File: src/rtl/parser_stage_scheduler_if.sv
// Ingress stream handshake bundle for the parser stage scheduler.
// The master drives the beat and downstream ready; the scheduler (slave) returns s_tready.
interface parser_stage_scheduler_if;
  logic s_tvalid;
  logic s_tready;
  logic s_tuser;
  logic s_tlast;
  logic m_tready;

  modport master (output s_tvalid, s_tuser, s_tlast, m_tready, input s_tready);
  modport slave  (input s_tvalid, s_tuser, s_tlast, m_tready, output s_tready);
endinterface

File: src/rtl/parser_stage_scheduler.sv
// Header-parse sequencer: one-hot stage strobes per header beat, payload flag, runt detection.
// Optional statistics counters are built only when PARSER_STATS_EN is defined.
//
// state   | meaning
// IDLE    | waiting for a start-of-packet beat (s_tuser)
// HDR     | loading header stages 1..NUM_STAGES-1, idx = stage owning the next beat
// PAYLOAD | header complete, flagging payload beats until s_tlast
module parser_stage_scheduler #(
  parameter int NUM_STAGES = 4,
  parameter int CNT_W      = 16
) (
  input  logic                  clk,
  input  logic                  rst,
  parser_stage_scheduler_if.slave axis,
  output logic [NUM_STAGES-1:0] stage_en,
  output logic                  payload_en,
  output logic                  hdr_done,
  output logic                  runt_err,
  output logic                  busy,
  output logic [CNT_W-1:0]      pkt_count,
  output logic [CNT_W-1:0]      runt_count
);

  localparam int IDX_W = (NUM_STAGES > 1) ? $clog2(NUM_STAGES) : 1;
  localparam logic [IDX_W-1:0] LAST_IDX = IDX_W'(NUM_STAGES - 1);

  typedef enum logic [1:0] {IDLE, HDR, PAYLOAD} state_t;

  state_t           state, state_nxt;
  logic [IDX_W-1:0] idx, idx_nxt;
  logic             accept;

  assign axis.s_tready = axis.m_tready & ~rst;
  assign accept        = axis.s_tvalid & axis.s_tready;
  assign busy          = ~rst & (state != IDLE);

  always_ff @(posedge clk) begin
    if (rst) begin
      state <= IDLE;
      idx   <= '0;
    end else begin
      state <= state_nxt;
      idx   <= idx_nxt;
    end
  end

  always_comb begin
    state_nxt  = state;
    idx_nxt    = idx;
    stage_en   = '0;
    payload_en = 1'b0;
    hdr_done   = 1'b0;
    runt_err   = 1'b0;
    if (accept) begin
      case (state)
        IDLE: begin
          if (axis.s_tuser) begin
            stage_en[0] = 1'b1;
            if (NUM_STAGES == 1) begin
              hdr_done  = 1'b1;
              state_nxt = axis.s_tlast ? IDLE : PAYLOAD;
            end else if (axis.s_tlast) begin
              runt_err = 1'b1;
            end else begin
              state_nxt = HDR;
              idx_nxt   = IDX_W'(1);
            end
          end
        end
        HDR: begin
          stage_en[idx] = 1'b1;
          if (idx == LAST_IDX) begin
            hdr_done  = 1'b1;
            idx_nxt   = '0;
            state_nxt = axis.s_tlast ? IDLE : PAYLOAD;
          end else if (axis.s_tlast) begin
            runt_err  = 1'b1;
            idx_nxt   = '0;
            state_nxt = IDLE;
          end else begin
            idx_nxt = idx + IDX_W'(1);
          end
        end
        PAYLOAD: begin
          payload_en = 1'b1;
          if (axis.s_tlast) state_nxt = IDLE;
        end
        default: begin
          state_nxt = IDLE;
          idx_nxt   = '0;
        end
      endcase
    end
  end

`ifdef PARSER_STATS_EN
  // Saturating counters: a stuck-at-max count is more useful than a wrapped one.
  always_ff @(posedge clk) begin
    if (rst) begin
      pkt_count  <= '0;
      runt_count <= '0;
    end else begin
      if (hdr_done && (pkt_count != '1))  pkt_count  <= pkt_count + CNT_W'(1);
      if (runt_err && (runt_count != '1)) runt_count <= runt_count + CNT_W'(1);
    end
  end
`else
  assign pkt_count  = '0;
  assign runt_count = '0;
`endif

endmodule
File: src/flat_wrapper.sv
// flat-port wrapper written by rule: the top's interface ports become plain ports
module parser_stage_scheduler_flat 
#(
  parameter int NUM_STAGES = 4,
  parameter int CNT_W      = 16
)
  (clk, rst, stage_en, payload_en, hdr_done, runt_err, busy, pkt_count, runt_count, axis_s_tvalid, axis_s_tuser, axis_s_tlast, axis_m_tready, axis_s_tready);
  parser_stage_scheduler_if axis_i ();
  input  logic clk;
  input  logic rst;
  output logic [NUM_STAGES-1:0] stage_en;
  output logic payload_en;
  output logic hdr_done;
  output logic runt_err;
  output logic busy;
  output logic [CNT_W-1:0] pkt_count;
  output logic [CNT_W-1:0] runt_count;
  input wire logic [$bits(axis_i.s_tvalid)-1:0] axis_s_tvalid;
  input wire logic [$bits(axis_i.s_tuser)-1:0] axis_s_tuser;
  input wire logic [$bits(axis_i.s_tlast)-1:0] axis_s_tlast;
  input wire logic [$bits(axis_i.m_tready)-1:0] axis_m_tready;
  output wire logic [$bits(axis_i.s_tready)-1:0] axis_s_tready;
  assign axis_i.s_tvalid = axis_s_tvalid;
  assign axis_i.s_tuser = axis_s_tuser;
  assign axis_i.s_tlast = axis_s_tlast;
  assign axis_i.m_tready = axis_m_tready;
  assign axis_s_tready = axis_i.s_tready;
  parser_stage_scheduler #(.NUM_STAGES(NUM_STAGES), .CNT_W(CNT_W)) u_core (.clk(clk), .rst(rst), .axis(axis_i), .stage_en(stage_en), .payload_en(payload_en), .hdr_done(hdr_done), .runt_err(runt_err), .busy(busy), .pkt_count(pkt_count), .runt_count(runt_count));
endmodule
File: config.mk
export PLATFORM = ihp-sg13g2
export DESIGN_NAME = parser_stage_scheduler_flat
export DESIGN_NICKNAME = d
export VERILOG_FILES = /design/src/rtl/parser_stage_scheduler_if.sv /design/src/rtl/parser_stage_scheduler.sv /design/src/flat_wrapper.sv
export SDC_FILE = /design/constraint.sdc
export NUM_CORES = 1
export LEC_CHECK = 0
export BUFFER_PORTS_ARGS = -buffer_cell sg13g2_buf_2
export CAP_MARGIN = 20
export CORE_AREA = 20 20 83 86
export CTS_CLUSTER_DIAMETER = 50
export CTS_CLUSTER_SIZE = 7
export DETAILED_ROUTE_END_ITERATION = 8
export DIE_AREA = 0 0 103 106
export PLACE_DENSITY = 0.51
export SLEW_MARGIN = 20
export SYNTH_ARGS = -nofsm -noshare
export SYNTH_HDL_FRONTEND = slang
export SYNTH_SLANG_ARGS = --single-unit
File: constraint.sdc
create_clock -name clk -period 2.4 [get_ports clk]
set_clock_uncertainty 0.2 [all_clocks]
set_input_delay 0.12 -clock clk [delete_from_list [all_inputs] [get_ports clk]]
set_output_delay 0.12 -clock clk [all_outputs]
set_load 0.1 [all_outputs]
==> flow_summary.ini <==
[status]
status = finished, final reports clean

[floorplan]
dieHeight_um = 106
start_util_pct = 22.69
die_x_um = 103
die-area_sq_mm = 0.01092
taps = 0
coreArea_sq_mm = 0.003774
fp-row-count = 16
ios = 47

[power]
p_int_uw = 123.1
pwr-share-comb_pct = 47.8
power.density_mw_per_mm2 = 249.7
finalPower_uw = 252.8
switchingPower_uw = 129.6
vdd_drop_max_mv = 0.6412
p_leak_nw = 169.9
pwr-share-clk_pct = 15.7
sequentialPowerShare_pct = 36.5
p_sw_share_pct = 51.24

[route]
metal3_length_mm = 1.135
routed_wl_mm = 2.271
avgViaCountPerCell = 4.127
drtIter0Drc = 19
firstDrtPassIters = 2
wl_metal4_um = 0
drc = 0
postRouteAntennaNets = 0
wire_per_inst_um = 22.26
wl_metal2_mm = 1.135
vias = 421

[timing]
relSlewSlack_pct = 89.02
fanout_violations = 0
maxSlewViolCount = 0
period_needed_ns = 1.837
final_hold_viol_count = 0
period_share_pct = 76.56
hold_ws_ns = 0.02162
rsz0062_at_grt = no
tns_ns = 0
fmax_ghz = 0.5442
setup_viol = 0
worst_slew_pin_slew_ns = 0.2753

[final_layout]
diodes = 0
instances_no_fill = 102
drive_above_1_share_pct = 17.65
syn_to_final_growth_pct = 18.22
fillers = 288
layout.nets = 110

[global_route]
grt.total_usage_pct = 3.083
grt_pass1_wl_mm = 3.420
overflow = 0
antenna_found_initial = 0
grt_max_degree = 9
grt_pass1_vias = 490

[placed_design]
hpwl_mm = 2.031
place_inst = 98
buffer_ports.inserted = 14
gp_congestion = 0.5804

[clock_network]
clkTransAtPathRegs_ns = 0.03
cts_setup_buffers = 0
cts_made_buffers = 3
clk_path_buf_depth = 2
clk-insertion-delay-late_ns = 0.13
cts_max_level = 1
hold_buffers = 1
root_buffer = buf_2
post_cts_resized = 0
clock-sinks = 4
cts_tree = built

[synth]
synth_seq_cells = 4
syn-instance-count = 84
syn_area_per_cell_sq_um = 10.20
synth_area_sq_um = 856.4
synth_cell_types = 20
yosysSeqAreaShare_pct = 22.88
synth_warnings = 1

[setup_path]
critPathLaunch = rst
crit_type = in -> out
start_kind = primary input
reg2reg_from = u_core.state[0]
critPathTopFamily = buffers and inverters
crit_fanout = 7
slowest_delay_ns = 0.36
cp_cell_sequence = dlygate4sd3_1 -> buf_2 -> nand3b_1 -> nor2_2 -> nand2_1 -> nor3_1 -> buf_2
cp.required_ns = 2.08
critPathArrivalTime_ns = 1.52
crit_buf_inv = 3
crit_top_cell = buf_2
cp_slowest_cell = dlygate4sd3_1
critPathCaptureType = output pin

[hold_path]
worstHoldPathType = in -> reg
min_from = axis_s_tuser

[flow_run]
max_cap_viol_count = 0
## cells by family after synthesis
group	count (synthesis)	share of synthesized area, %
AND/OR/NAND/NOR	24	25.21
flip-flops	4	22.88
AO/OA/AOI/OAI	13	15.04
buffers and inverters	41	35.17
other	2	1.695
## worst register-to-register path, stage by stage (launching register included)
cell and delay, ns:
dfrbpq_1 0.23, inv_1 0.08, nor4_1 0.20, a21oi_1 0.11, a221oi_1 0.12
## worst paths after layout
kind	to	slack (ns)	cells past startpoint
setup / recovery	stage_en[3]	0.56	7
hold / removal	u_core.state[0]	0.02	3
setup reg to reg	u_core.idx[1]	1.32	4
hold reg to reg	u_core.idx[0]	0.17	2
## per-layer routing
layer | share of wire, % | global-route usage, % | vias to the layer above
Metal1 | - | - | 242
Metal2 | 50 | 7.494 | 179
Metal3 | 50 | 5.168 | 0
Metal4 | 0 | 0 | 0
Metal5 | 0 | 0 | -
## final cells by class
| type | instances | area [sq um] | area share (%) |
|---|---|---|---|
| Multi-Input combinational cell | 37 | 344.7 | 34.05 |
| Tie cell | 36 | 261.3 | 25.81 |
| Sequential cell | 4 | 196.0 | 19.35 |
| Timing Repair Buffer | 16 | 150.6 | 14.87 |
| Inverter | 6 | 32.66 | 3.226 |
| Clock buffer | 3 | 27.22 | 2.688 |
## power groups by stage
stage                     Sequential (mW)  Clock (mW)  Combinational (mW)
after global placement             0.0932           0               0.117
after global routing               0.0923      0.0450               0.126
after floorplan                    0.0927           0               0.121
after CTS                          0.0923      0.0407               0.118
final                              0.0923      0.0396               0.121
after detailed placement           0.0931           0               0.117
## stage by stage
| step | instance area (sq um) | setup WS (ns) | util [%] |
|---|---|---|---|
| after floorplan | 1103 | 0.1375 | - |
| after global placement | 968.9 | 0.9805 | 25.67 |
| after detailed placement | 968.9 | 0.9161 | 25.67 |
| after CTS | 1012 | 0.5475 | 26.83 |
| after global routing | 1012 | 0.4014 | 26.83 |
| final | 1012 | 0.5625 | 26.83 |
## sequential cells by signal, summed over array words and instances (netlist names)
name,cells
u_core.state,2
u_core.idx,2
## synth_stat cells, drive strengths merged
master,instances,share of area (%)
nand3b,1,1.5
nor3,3,3.2
nand3,2,2.1
tielo,1,0.85
tiehi,1,0.85
nor2b,1,1.1
nor2,5,4.7
o21ai,5,5.3
and2,3,3.2
nand2,3,2.5
nand2b,3,3.2
a221oi,2,3.4
nor4,2,2.5
dfrbpq,4,23
nand4,1,1.3
a21oi,6,6.4
inv,6,3.8
buf,35,31
## cell usage in the layout (no fill, tap or decap)
cell type	netlist	layout
tielo	1	32
nand3b_1	1	1
nand3_1	2	2
and2_1	3	3
nand2b_1	3	3
nor2b_1	1	1
o21ai_1	5	5
nand4_1	1	1
dlygate4sd3_1	0	1
nor2_2	1	1
buf_1	33	1
buf_2	0	17
a221oi_1	2	2
nor2_1	4	4
nand2_1	3	3
nor4_1	2	2
tiehi	1	4
nor3_1	3	3
a21oi_1	6	6
dfrbpq_1	4	4
inv_1	6	6
No activity file was read; power rests on OpenSTA's default activity.
